### src/rtl/gpr_writeback.sv
// gpr_writeback: arbitrates ALU and load-unit results onto a single
// register-file write port and tracks pending destination registers.
// The load unit has priority. The ALU is forced through after it has lost
// three consecutive contended cycles.
module gpr_writeback #(
  parameter int unsigned WordSize = 32
) (
  input  logic                clk,
  input  logic                rstn,
  input  logic                alu_valid,
  input  logic [4:0]          alu_rd,
  input  logic [WordSize-1:0] alu_data,
  output logic                alu_ready,
  input  logic                mem_valid,
  input  logic [4:0]          mem_rd,
  input  logic [WordSize-1:0] mem_data,
  output logic                mem_ready,
  input  logic                issue_valid,
  input  logic [4:0]          issue_rd,
  input  logic                flush,
  output logic                wbe,
  output logic [4:0]          rdn,
  output logic [WordSize-1:0] rdd,
  output logic [31:0]         busy
);

  logic [1:0]          starve_cnt;
  logic                alu_grant;
  logic                mem_grant;
  logic                hs;
  logic [4:0]          hs_rd;
  logic [WordSize-1:0] hs_data;
  logic [31:0]         busy_q;
  logic [31:0]         busy_next;

  // Grant selection: the load unit wins unless the ALU has starved for three cycles.
  // Nothing is granted while reset is held, so results offered then are not taken.
  always_comb begin
    alu_grant = 1'b0;
    mem_grant = 1'b0;
    if (rstn) begin
      if (alu_valid && (!mem_valid || (starve_cnt == 2'd3))) begin
        alu_grant = 1'b1;
      end else if (mem_valid) begin
        mem_grant = 1'b1;
      end
    end
  end

  assign alu_ready = alu_grant;
  assign mem_ready = mem_grant;
  assign hs        = alu_grant | mem_grant;
  assign hs_rd     = mem_grant ? mem_rd : alu_rd;
  assign hs_data   = mem_grant ? mem_data : alu_data;

  // Starvation counter: counts contended cycles the ALU loses. It cannot pass 3,
  // because a count of 3 with the ALU still waiting forces an ALU grant that clears it.
  always_ff @(posedge clk or negedge rstn) begin
    if (!rstn) begin
      starve_cnt <= 2'd0;
    end else if (alu_grant || !alu_valid) begin
      starve_cnt <= 2'd0;
    end else if (mem_grant) begin
      starve_cnt <= starve_cnt + 2'd1;
    end
  end

  // Writeback stage: one-cycle registered copy of the accepted result.
  // Writes to x0 complete the handshake but never raise the write enable.
  always_ff @(posedge clk or negedge rstn) begin
    if (!rstn) begin
      wbe <= 1'b0;
      rdn <= 5'd0;
      rdd <= '0;
    end else begin
      wbe <= hs && (hs_rd != 5'd0);
      if (hs) begin
        rdn <= hs_rd;
        rdd <= hs_data;
      end
    end
  end

  // Pending-register update. Flush beats everything. Otherwise a new issue beats a
  // completing writeback to the same register, because the newer producer is
  // still outstanding.
  always_comb begin
    busy_next = busy_q;
    if (flush) begin
      busy_next = '0;
    end else begin
      if (hs) begin
        busy_next[hs_rd] = 1'b0;
      end
      if (issue_valid) begin
        busy_next[issue_rd] = 1'b1;
      end
    end
    busy_next[0] = 1'b0;
  end

  // Pending-register state.
  always_ff @(posedge clk or negedge rstn) begin
    if (!rstn) begin
      busy_q <= '0;
    end else begin
      busy_q <= busy_next;
    end
  end

  assign busy = busy_q;

endmodule

### config.mk
export PLATFORM = asap7
export DESIGN_NAME = gpr_writeback
export DESIGN_NICKNAME = d
export VERILOG_FILES = /design/src/rtl/gpr_writeback.sv
export SDC_FILE = /design/constraint.sdc
export NUM_CORES = 1
export LEC_CHECK = 0
export BUFFER_PORTS_ARGS = -buffer_cell BUFx2_ASAP7_75t_R
export CORE_MARGIN = 1.5
export CORE_UTILIZATION = 52
export CORNER = BC
export DETAILED_ROUTE_END_ITERATION = 12
export PLACE_DENSITY = 0.88
export SKIP_LAST_GASP = 1
export SYNTH_ARGS = -nofsm -noshare
export SYNTH_HDL_FRONTEND = slang
export SYNTH_SLANG_ARGS = --single-unit
### constraint.sdc
# times in ps, capacitances in fF
create_clock -name clk -period 210 [get_ports clk]
set_input_delay 0 -clock clk [delete_from_list [all_inputs] [get_ports clk]]
set_output_delay 0 -clock clk [all_outputs]
set_load 0.5 [all_outputs]
== Word-level counts from Yosys, hierarchy flattened ==
Cells that the tools add are included.
W data, S select, Z words.
Storage, ports and cells
  memories kept: 0
  latch bits: 0
  flip-flop bits (word level): 71
  memory bits (read-only): 0
  bits of input ports: 85
  logic and storage cells: 42
  bits in writable memories: 0
  output and inout port bits: 72
Operators by class
  shift-type cells: 0
  bitwise operators: 4
  $lt $le $gt $ge: 4
  reduce and logical (&&, ||, !) cells: 10
  eq/ne operators: 1
  multipliers: 0
  div/mod/pow operators: 0
  add/subtract/negate cells: 1
  muxes and demuxes: 17
Operators by type and width (number)
  $mux W32: 5
  $and A32 B32 Y32: 1
  $not A32 Y32: 1
  $or A32 B32 Y32: 1
  $lt A5 B6 Y1 const B: 2
  $demux W1 S5: 2
  $ge A5 B1 Y1 const B: 2
  $mux W1: 7
  $mux W5: 1
  $reduce_bool A5 Y1: 1
  $logic_and A1 B1 Y1: 4
  $mux W2: 2
  $add A2 B1 Y2 const B: 1
  $eq A2 B2 Y1 const B: 1
  $logic_not A1 Y1: 2
  $logic_or A1 B1 Y1: 2
  $reduce_bool A2 Y1: 1
  $or A1 B1 Y1: 1

== Logic depth before layout (Yosys ltp) ==
Gate-level depths: netlist (run 1).
  depth after elaboration: 17
  gate-level depth with buffers: 9
  depth with buffers taken out: 6

== Worst setup path after synthesis (run 1) ==
Ideal clock, no wire load.
  path kind: reg-to-reg
  start: register starve_cnt[1]
  end: register busy_q[9], in the netlist busy[9]
  data required time: 204.3 ps
  library setup time: 5.7 ps
  stages on the path, launching flop included: 8
  buffers on the path: 1
  setup slack: 12.9 ps
  period minus slack after synthesis: 197.1 ps
  data arrival time: 191.3 ps
  path through: DFFASRHQNx1 > NOR2x1 > AO21x2 > INVx2 > BUFx6f > OR4x2 > AO22x1 > AO32x1
Between the ends
  word-level cells in the longest chain between the ends: 17
  elaborated cells on any way between the ends: 21
  classes of those cells: 2 x order compare; 1 x eq/ne; 11 x mux; 4 x bitwise; 3 x reduce/logical
RTL lines
  from (decl): RTL line 27  | logic [1:0] starve_cnt;
  from (signal assigned): RTL line 64  | starve_cnt <= starve_cnt + 2'd1;
  $eq A2 B2 Y1 (*): RTL line 42  | if (alu_valid && (!mem_valid || (starve_cnt == 2'd3))) begin
  $logic_or A1 B1 Y1 (*): RTL line 42
  $logic_and A1 B1 Y1 (*): RTL line 42
  $mux W1: RTL line 42
  $mux W1: RTL line 41  | if (rstn) begin
  $mux W5: RTL line 53  | assign hs_rd = mem_grant ? mem_rd : alu_rd;
  $lt A5 B6 Y1 (implied by the code) or $ge A5 B1 Y1 (tied branches): RTL line 93  | busy_next[hs_rd] = 1'b0;
  $logic_and A1 B1 Y1 (implied by the code): RTL line 93
  [2 not listed]
  $not A32 Y32 (no source line)
  $and A32 B32 Y32 (no source line)
  $mux W32 (*): RTL line 92  | if (hs) begin
  $mux W32 (*): RTL line 89  | if (flush) begin
  $or A32 B32 Y32 (no source line)
  $mux W32 (*): RTL line 95  | if (issue_valid) begin
  $mux W32 (*): RTL line 89
  via busy_next[9]: RTL line 34  | logic [31:0] busy_next;
  to (signal assigned): RTL line 107  | busy_q <= busy_next;
  to (decl): RTL line 33  | logic [31:0] busy_q;
The timed path passes the listed nets; every way through them passes the cells marked *. The select of a mux whose other input is x is not followed.
A chain may end at the register's enable or synchronous reset.

== Final worst setup path (run 1) ==
  start: register starve_cnt[0]
  end: register busy_q[18], in the netlist busy[18]
Same word-level chain as after synthesis.

==> qor.yml, run 1 <==
status: "finished clean"
grt_pass1_vias: 5521
final.setup.tns_ps: 0
synth.distinct_cells: 26
synth-seq-area-share: 0.453
slowest_delay_ps: 47
via_count: 5839
post_drt_wl_per_cell_um: 2.09
crit_arrival_ps: 247
swShare: 0.316
cp_cell_sequence: "NOR2x1, AO21x2, INVx2, BUFx3, OR4x1, AO22x1, AO32x1"
clkSinkCount: 71
total_power_mw: 1.17
grt_max_degree: 43
drc: 0
clkLatencyLatePin_ps: 47
crit_fanout: 11
final_common_cell: "BUFx2"
required_ps: 253
end_kind: "register"
drv_cap: 0
track_usage: 0.114
vdd_drop_max_mv: 6.59
start_kind: "register"
n_antenna_cell: 0
fmax_ghz: 4.92
die_w_um: 13.7
syn_to_final_growth_pct: 42.1
overflow: 0
timing.hold.ws_ps: 0.382
p_sw_mw: 0.369
crit_type: "register to register"
drt_iter0_drc: 183
netlist.area_leader.share: 0.453
cts_root_buf: "BUFx4"
core_um2: 112
cts_tree: "built"
drtPass1Iterations: 4
die-area_um2: 187
yosys_warnings: 1
synth.area.top_cells: "DFFASRHQNx1 (45%), AND2x2 (10%), OA21x2 (7.2%)"
syn_avg_cell_area_um2: 0.130
drive_above_1_share: 0.522
setup_viol: 0
hp-class: "input port to async pin"
gp_congestion: 0.548
clockPowerShare: 0.321
nets: 867
drt-vias-per-instance: 6.75
cts_buffers: 9
power.internal_mw: 0.799
grt_pass1_wl_mm: 2.81
layout_common_cells: "BUFx2 (254), INVx1 (88), AND2x2 (71), DFFASRHQNx1 (71), TIEHIx1 (71)"
wl_mm: 1.80
max-slew-margin-rel: 0.705
setup_slack_ps: 6.55
path_clk_slew_ps: 18
finalCritPeriodShare: 0.969
cp_slowest_cell: "DFFASRHQNx1"
p_seq_frac: 0.372
htreeDepth: 3
netlist_instances: 458
maxSlewViolCount: 0
power_density_mw_per_mm2: 13800
rsz0062_at_grt: "no"
io_buffers: 155
finalClockSkew_ps: 3.09
p_leak_nw: 45.2
finalHoldViolCount: 0
io_pins: 157
initial_core_util: 0.531
synth_area_um2: 59.5
die_y_um: 13.7
ys_seq_elements: 71
clockBufferDepth: 2
period_minus_slack_ps: 203
ant_nets: 0
p_comb_frac: 0.307
tightest_slew_ps: 94.4
place_ws_ps: 12.3
row_count: 39
synth_top_area_cell: "DFFASRHQNx1"
post-dp-hpwl_mm: 1.22
-- cell usage after synthesis --
master       number
TIELOx1           1
INVx1            88
INVx2             1
AND3x1           12
AO22x1           12
OA21x2           42
NOR2x1            5
OR3x1            39
AND2x2           71
AO21x1           24
OAI21x1           1
NAND2x2           1
AO211x2           2
NAND2x1           6
OR4x2             1
AO21x2            1
TIEHIx1           1
OR4x1            13
DFFASRHQNx1      71
BUFx2            22
AOI21x1           2
AND4x1            2
AO32x1           29
OR2x2             3
OA211x2           6
BUFx6f            2
-- power groups by stage --
| stage | Clock [mW] | Combinational [mW] | Sequential (mW) |
|---|---|---|---|
| floorplan | 0 | 0.192 | 0.442 |
| CTS | 0.377 | 0.352 | 0.434 |
| global route | 0.394 | 0.373 | 0.435 |
| global placement | 0 | 0.304 | 0.443 |
| detailed placement | 0 | 0.308 | 0.444 |
| finish | 0.375 | 0.359 | 0.434 |
-- cell families (layout without fill, tap and decap cells) --
kind of cell,Yosys count,after routing,synth area share
and+or+nand+nor,153,153,0.230
AOI/OAI and AO/OA,119,119,0.218
other,2,72,0.00147
DFF,71,71,0.453
buffers and inverters,113,372,0.0976
-- layout make-up --
type | instances | area, µm²
Clock buffer | 12 | 1.50
Fill cell | 470 | 27.6
Clock inverter | 4 | 0.321
Tie cell | 72 | 3.15
Multi-Input combinational cell | 272 | 26.7
Inverter | 89 | 3.91
Timing Repair Buffer | 267 | 19.7
Tap cell | 78 | 2.27
Sequential cell | 71 | 26.9
-- sequential cells by signal, summed over array words and instances (netlist names) --
register,count
busy,31
rdd,32
rdn,5
starve_cnt,2
wbe,1
-- metal layers --
layer / share of wire / wire length (µm) / vias up / global-route usage
M1: - / - / 2118 / -
M2: 0.29 / 518 / 2965 / 0.227
M3: 0.50 / 909 / 615 / 0.239
M4: 0.14 / 247 / 141 / 0.0369
M5: 0.072 / 129 / 0 / 0.0544
M6: 0 / 0 / 0 / 0
M7: 0 / 0 / - / 0
-- through the flow --
stage	util	cell area, µm²	std cells
2_1_floorplan	-	62.5	528
3_3_place_gp	0.672	75.3	749
3_5_place_dp	0.672	75.3	749
4_1_cts	0.753	84.3	864
5_1_grt	0.754	84.5	865
6_report	0.754	84.5	865
-- worst max-delay path, delay by kind of cell (launching register included) --
family | cells | cell delay, ps
buffers and inverters | 2 | 34
and+or+nand+nor | 2 | 48
AOI/OAI and AO/OA | 3 | 67
DFF | 1 | 47
-- path summary, 6_finish.rpt --
path,from,to,slack (ps),cells past startpoint
max,starve_cnt[0]$_DFFE_PN0P_,busy[18]$_DFF_PN0_,7,7
min,rstn,rdd[13]$_DFFE_PN0P_,0.4,3
max reg2reg,starve_cnt[0]$_DFFE_PN0P_,busy[18]$_DFF_PN0_,7,7
min reg2reg,rdn[4]$_DFFE_PN0P_,rdn[4]$_DFFE_PN0P_,49,2
max in group asynchronous,rstn,busy[15]$_DFF_PN0_,178,4
min in group clk,flush,busy[24]$_DFF_PN0_,3,5
-- repair_timing --
action,CTS,global route
gates resized for setup,0,1
endpoints found under the setup margin,0,14
endpoints found under the hold margin,142,0
hold buffers,99,0
setup buffers,0,1
(Power assumes the default switching activity.)
==> inputs of run 2 (changes only) <==
--- a/config.mk
+++ b/config.mk
@@ -10,6 +10,7 @@
 export CORE_UTILIZATION = 52
 export CORNER = BC
 export DETAILED_ROUTE_END_ITERATION = 12
+export MAX_ROUTING_LAYER = M5
 export PLACE_DENSITY = 0.88
 export SKIP_LAST_GASP = 1
 export SYNTH_ARGS = -nofsm -noshare
==> run 2 against run 1 <==
Net effect: the run now ends with hold timing unresolved; highest routed layer unchanged; clock power fell by 5%; critical path depth rose by 1; largest power group unchanged; register-to-register slack got worse by 4 ps; design area fell by 0.45%; worst setup slack got worse by 4.1 ps.
==> qor.yml, run 2 (same netlist as run 1, synthesis figures left out) <==
post-dp-hpwl_mm: 1.22  # about the same
grt_pass1_wl_mm: 2.79  # was 2.81 mm
final.fill_count: 475  # was 470
die-area_um2: 187  # unchanged
drt-m2-wl_um: 513  # was 518 µm
finalCritPeriodShare: 0.988  # was 0.969
ant_nets: 0  # unchanged
drc: 0  # unchanged
swShare: 0.301  # was 0.316
wl_m4_um: 251  # was 247 µm
period_minus_slack_ps: 208  # was 203 ps
grt_max_degree: 43  # unchanged
cp_slowest_cell: "DFFASRHQNx1"  # unchanged
via_count: 5870  # was 5839
hp-class: "input port to async pin"  # unchanged
rr_worst_depth: 8  # was 7
final.setup.tns_ps: 0  # unchanged
drive_above_1_share: 0.519  # was 0.522
initial_core_util: 0.531  # unchanged
io_buffers: 155  # unchanged
end_kind: "register"  # unchanged
vdd_drop_max_mv: 6.96  # was 6.59 mV
row_count: 39  # unchanged
violations: "hold timing"
final_common_cell: "BUFx2"  # unchanged
multi_input_area_um2: 26.7  # unchanged
layout_common_cells: "BUFx2 (252), INVx1 (88), AND2x2 (71), DFFASRHQNx1 (71), TIEHIx1 (71)"  # was BUFx2 (254), INVx1 (88), AND2x2 (71), DFFASRHQNx1 (71), TIEHIx1 (71)
die_y_um: 13.7  # unchanged
cts_buffers: 9  # unchanged
drv_cap: 0  # unchanged
fmax_ghz: 4.82  # was 4.92 GHz
setup_viol: 0  # unchanged
cts_root_buf: "BUFx4"  # unchanged
post_drt_wl_per_cell_um: 2.10  # was 2.09 µm
required_ps: 253  # about the same
p_leak_nw: 45.0  # was 45.2 nW
r2r_start: "starve_cnt[1]$_DFFE_PN0P_"  # was starve_cnt[0]$_DFFE_PN0P_
nets: 864  # was 867
finalClockSkew_ps: 2.45  # was 3.09 ps
critical-path-top-delay-family: "compound AO/OA/AOI/OAI gates"  # unchanged
syn_to_final_growth_pct: 41.4  # was 42.1%
die_w_um: 13.7  # unchanged
grt_pass1_vias: 5530  # was 5521
cp_cell_sequence: "NOR2x1, AO21x2, INVx2, BUFx4f, OR4x1, AO21x1, AO32x1, BUFx2"  # was NOR2x1, AO21x2, INVx2, BUFx3, OR4x1, AO22x1, AO32x1
start_kind: "register"  # unchanged
clkLatencyLatePin_ps: 46  # was 47 ps
path_buf_inv: 3  # was 2
tightest_slew_ps: 95.5  # was 94.4 ps
crit_arrival_ps: 251  # was 247 ps
p_sw_mw: 0.346  # was 0.369 mW
clockBufferDepth: 2  # unchanged
io_pins: 157  # unchanged
core_um2: 112  # unchanged
drtPass1Iterations: 4  # unchanged
p_comb_frac: 0.310  # was 0.307
path_clk_slew_ps: 16  # was 18 ps
max-slew-margin-rel: 0.701  # was 0.705
htreeDepth: 3  # unchanged
wl_m3_um: 888  # was 909 µm
status: "complete, but fails checks"  # was finished clean
power_density_mw_per_mm2: 13700  # was 13800 mW/mm²
n_antenna_cell: 0  # unchanged
maxSlewViolCount: 0  # unchanged
r2r_slack_ps: 2  # was 7 ps
overflow: 0  # unchanged
cts_tree: "built"  # unchanged
finalHoldViolCount: 3  # was 0
clockPowerShare: 0.312  # was 0.321
track_usage: 0.148  # was 0.114
top_layer: "M5"  # unchanged
clkSinkCount: 71  # unchanged
regArea_um2: 26.9  # unchanged
power.internal_mw: 0.804  # was 0.799 mW
crit_fanout: 11  # unchanged
crit_type: "register to register"  # unchanged
slowest_delay_ps: 47  # about the same
drt-vias-per-instance: 6.83  # was 6.75
drt_iter0_drc: 91  # was 183
gp_congestion: 0.604  # was 0.548
r2r_end: "busy[27]$_DFF_PN0_"  # was busy[18]$_DFF_PN0_
top_register: "rdd"  # unchanged
rsz0062_at_grt: "no"  # unchanged
wl_mm: 1.80  # about the same
p_seq_frac: 0.378  # was 0.372
timing.hold.ws_ps: -0.458  # was 0.382 ps
largest_register_ffs: 32  # unchanged
==> run 2: changes by cell type in the layout (fill, tap and decap cells not counted) <==
| cell | previous run | this run |
|---|---|---|
| BUFx8 | 2 | 1 |
| BUFx4f | 1 | 2 |
| BUFx2 | 254 | 252 |
| BUFx12 | 1 | 2 |
| BUFx3 | 11 | 10 |
| INVx4 | 2 | 0 |
| INVx3 | 2 | 0 |
==> run 2: repair_timing <==
| item | in CTS | in global routing |
|---|---|---|
| hold buffers | 96 | 0 |
| setup buffers | 0 | 1 |
| endpoints found under the setup margin | 0 | 12 |
| gates resized for setup | 0 | 2 |
| endpoints found under the hold margin | 141 | 0 |
==> run 2: cell type report <==
cell class                      instances  share of cell area
Multi-Input combinational cell        272               0.317
Clock buffer                           13              0.0194
Sequential cell                        71               0.320
Tie cell                               72              0.0375
Tap cell                               78              0.0271
Inverter                               89              0.0465
Timing Repair Buffer                  264               0.233
==> run 2: metrics by stage <==
stage	cells	instance area (µm²)	total power [mW]	util	setup WS [ps]
2_1_floorplan	528	62.5	0.635	-	12.9
3_3_place_gp	749	75.3	0.748	0.672	14.8
3_5_place_dp	749	75.3	0.752	0.672	12.6
4_1_cts	858	83.9	1.14	0.749	4.25
5_1_grt	859	84.1	1.18	0.751	0.966
6_report	859	84.1	1.15	0.751	2.44
==> run 2: layer usage <==
layer	vias to the layer above	track usage
M1	2109	-
M2	2993	0.227
M3	636	0.230
M4	132	0.0353
M5	0	0.0652
M6	0	-
M7	-	-
==> run 2: power by group through the flow <==
stage | clock [mW] | combinational, mW | sequential (mW)
2_1_floorplan | 0 | 0.192 | 0.442
3_3_place_gp | 0 | 0.304 | 0.443
5_1_grt | 0.376 | 0.372 | 0.436
6_report | 0.358 | 0.357 | 0.435
4_1_cts | 0.360 | 0.350 | 0.435
3_5_place_dp | 0 | 0.308 | 0.444
==> run 2: worst max-delay path by stage <==
stage                                          from                 end  slack (ps)  cells past startpoint
after floorplan           starve_cnt[1]$_DFFE_PN0P_   busy[9]$_DFF_PN0_          13                      7
after global placement    starve_cnt[0]$_DFFE_PN0P_  rdd[1]$_DFFE_PN0P_          15                      7
after detailed placement  starve_cnt[0]$_DFFE_PN0P_  busy[17]$_DFF_PN0_          13                      6
after CTS                 starve_cnt[0]$_DFFE_PN0P_           mem_ready           4                      5
after global routing      starve_cnt[1]$_DFFE_PN0P_  busy[27]$_DFF_PN0_           1                      8
final                     starve_cnt[1]$_DFFE_PN0P_  busy[27]$_DFF_PN0_           2                      8
==> run 2: tightest hold or removal path, stage by stage <==
cell   delay [ps]
BUFx2          11
BUFx2          19
BUFx3          43
==> inputs of run 3 (changes only) <==
--- a/config.mk
+++ b/config.mk
@@ -7,11 +7,11 @@
 export LEC_CHECK = 0
 export BUFFER_PORTS_ARGS = -buffer_cell BUFx2_ASAP7_75t_R
 export CORE_MARGIN = 1.5
-export CORE_UTILIZATION = 52
+export CORE_UTILIZATION = 50
 export CORNER = BC
 export DETAILED_ROUTE_END_ITERATION = 12
 export MAX_ROUTING_LAYER = M5
-export PLACE_DENSITY = 0.88
+export PLACE_DENSITY = 0.83
 export SKIP_LAST_GASP = 1
 export SYNTH_ARGS = -nofsm -noshare
 export SYNTH_HDL_FRONTEND = slang
==> run 3 against run 2 <==
Net effect: the run still ends with hold timing unresolved; die area increased by 3.1%; routed wire length decreased by 0.56%; critical path depth decreased by 1; utilization decreased by 0.89 points; combinational power increased by 2%; fmax decreased by 0.22%; first-iteration DRC count increased by 140%; total power decreased by 1.2%; critical endpoint is now busy[26]$_DFF_PN0_; largest power group unchanged; design area increased by 0.81%; worst hold slack got worse by 7.4 ps.
==> qor.yml, run 3 (same netlist as run 1, synthesis figures left out) <==
drt-vias-per-instance: 6.71  # was 6.83
core_um2: 114  # was 112 µm²
drc: 0  # unchanged
fmax_ghz: 4.81  # was 4.82 GHz
start_kind: "register"  # unchanged
max-slew-margin-rel: 0.556  # was 0.701
nets: 870  # was 864
post_drt_wl_per_cell_um: 2.06  # was 2.10 µm
end_kind: "register"  # unchanged
path_clk_slew_ps: 17  # was 16 ps
htreeDepth: 3  # unchanged
fin_cells: 867  # was 859
crit_arrival_ps: 251  # about the same
violations: "hold timing"  # unchanged
row_count: 39  # unchanged
tightest_slew_ps: 142  # was 95.5 ps
drv_cap: 0  # unchanged
period_minus_slack_ps: 208  # about the same
post-dp-hpwl_mm: 1.24  # was 1.22 mm
via_count: 5819  # was 5870
drt-m2-wl_um: 555  # was 513 µm
overflow: 0  # unchanged
largest_register_ffs: 32  # unchanged
wl_m4_um: 275  # was 251 µm
timing.hold.ws_ps: -7.89  # was -0.458 ps
io_buffers: 155  # unchanged
die_y_um: 13.9  # was 13.7 µm
io_pins: 157  # unchanged
crit_fanout: 11  # unchanged
maxSlewViolCount: 0  # unchanged
finalCritPeriodShare: 0.991  # was 0.988
p_leak_nw: 46.3  # was 45.0 nW
wl_mm: 1.79  # was 1.80 mm
top_register: "rdd"  # unchanged
required_ps: 253  # about the same
grt_pass1_wl_mm: 2.71  # was 2.79 mm
power_density_mw_per_mm2: 13400  # was 13700 mW/mm²
setup_viol: 0  # unchanged
grt_max_degree: 50  # was 43
drive_above_1_share: 0.523  # was 0.519
clkSinkCount: 71  # unchanged
wl_m3_um: 857  # was 888 µm
die-area_um2: 193  # was 187 µm²
grt_pass1_vias: 5376  # was 5530
die_w_um: 13.9  # was 13.7 µm
final_common_cell: "BUFx2"  # unchanged
cts_tree: "built"  # unchanged
clockBufferDepth: 2  # unchanged
track_usage: 0.142  # was 0.148
n_antenna_cell: 0  # unchanged
finalClockSkew_ps: 2.43  # was 2.45 ps
cts_root_buf: "BUFx4"  # unchanged
cts_buffers: 9  # unchanged
vdd_drop_max_mv: 6.25  # was 6.96 mV
layout_common_cells: "BUFx2 (256), INVx1 (88), AND2x2 (71), DFFASRHQNx1 (71), TIEHIx1 (71)"  # was BUFx2 (252), INVx1 (88), AND2x2 (71), DFFASRHQNx1 (71), TIEHIx1 (71)
final.fill_count: 537  # was 475
status: "complete, but fails checks"  # unchanged
drtPass1Iterations: 4  # unchanged
ant_nets: 0  # unchanged
hp-class: "input port to async pin"  # unchanged
crit_type: "register to register"  # unchanged
dp.cells: 748  # was 749
initial_core_util: 0.520  # was 0.531
clkLatencyLatePin_ps: 46  # about the same
drt_iter0_drc: 219  # was 91
gp_congestion: 0.610  # was 0.604
syn_to_final_growth_pct: 42.6  # was 41.4%
finalHoldViolCount: 5  # was 3
## run 3: cell count changes in the layout (fill, tap and decap cells not counted), sizes merged
cell  before  now
BUF      277  282
INV       89   92
## run 3: what timing repair did
action | CTS | global route
resized for setup | 0 | 6
hold buffers | 100 | 0
setup endpoints to repair | 0 | 27
setup buffers | 0 | 4
hold endpoints to repair | 128 | 0
## run 3: area by class of cell
cell class              instances  area [µm²]  share of cell area
multi-input cells             272        26.7               0.314
clock inverters                 3       0.219             0.00258
flip-flops and latches         71        26.9               0.318
well taps                      78        2.27              0.0268
clock buffers                  12        1.34              0.0158
inverters                      89        3.94              0.0464
repair buffers                270        20.3               0.239
tie cells                      72        3.15              0.0372
## run 3: worst max-delay path, cell delays in order (launching register included)
cell	delay, ps
DFFASRHQNx1	46
NOR2x1	14
AO21x2	23
BUFx4f	21
OR3x1	36
AO22x1	25
AO32x1	23
BUFx2	14
## run 3: path summary, 6_finish.rpt
kind	start	to	slack (ps)	cells after the start
worst max-delay path	starve_cnt[0]$_DFFE_PN0P_	busy[26]$_DFF_PN0_	2	7
worst min register to register	rdn[1]$_DFFE_PN0P_	rdn[1]$_DFFE_PN0P_	48	2
max in group asynchronous	rstn	rdd[6]$_DFFE_PN0P_	170	3
min in group clk	mem_rd[2]	rdn[2]$_DFFE_PN0P_	1	4
worst min-delay path	rstn	rdd[28]$_DFFE_PN0P_	-8	3
worst max register to register	starve_cnt[0]$_DFFE_PN0P_	busy[26]$_DFF_PN0_	2	7
## run 3: through the flow
step                setup slack, ps  cell area (µm²)  power, mW  TNS, ps  utilization
finish                         1.99             84.8       1.14        0        0.742
global route                 -0.665             84.8       1.17   -0.825        0.742
floorplan                      12.9             62.5      0.635        0            -
detailed placement             16.0             75.3      0.754        0        0.659
global placement               19.3             75.3      0.750        0        0.659
CTS                            3.13             84.1       1.13        0        0.736
## run 3: power by group
part	internal, mW	switching, mW	total (mW)
Clock	0.158	0.180	0.338
Combinational	0.198	0.165	0.363
Sequential	0.419	0.0157	0.434
Total	0.775	0.361	1.14
## run 3: metal layers
metal  track usage  part of all wire
M7               -                 0
M6               -                 0
M5          0.0442             0.057
M4          0.0285              0.15
M3           0.219              0.48
M2           0.241              0.31
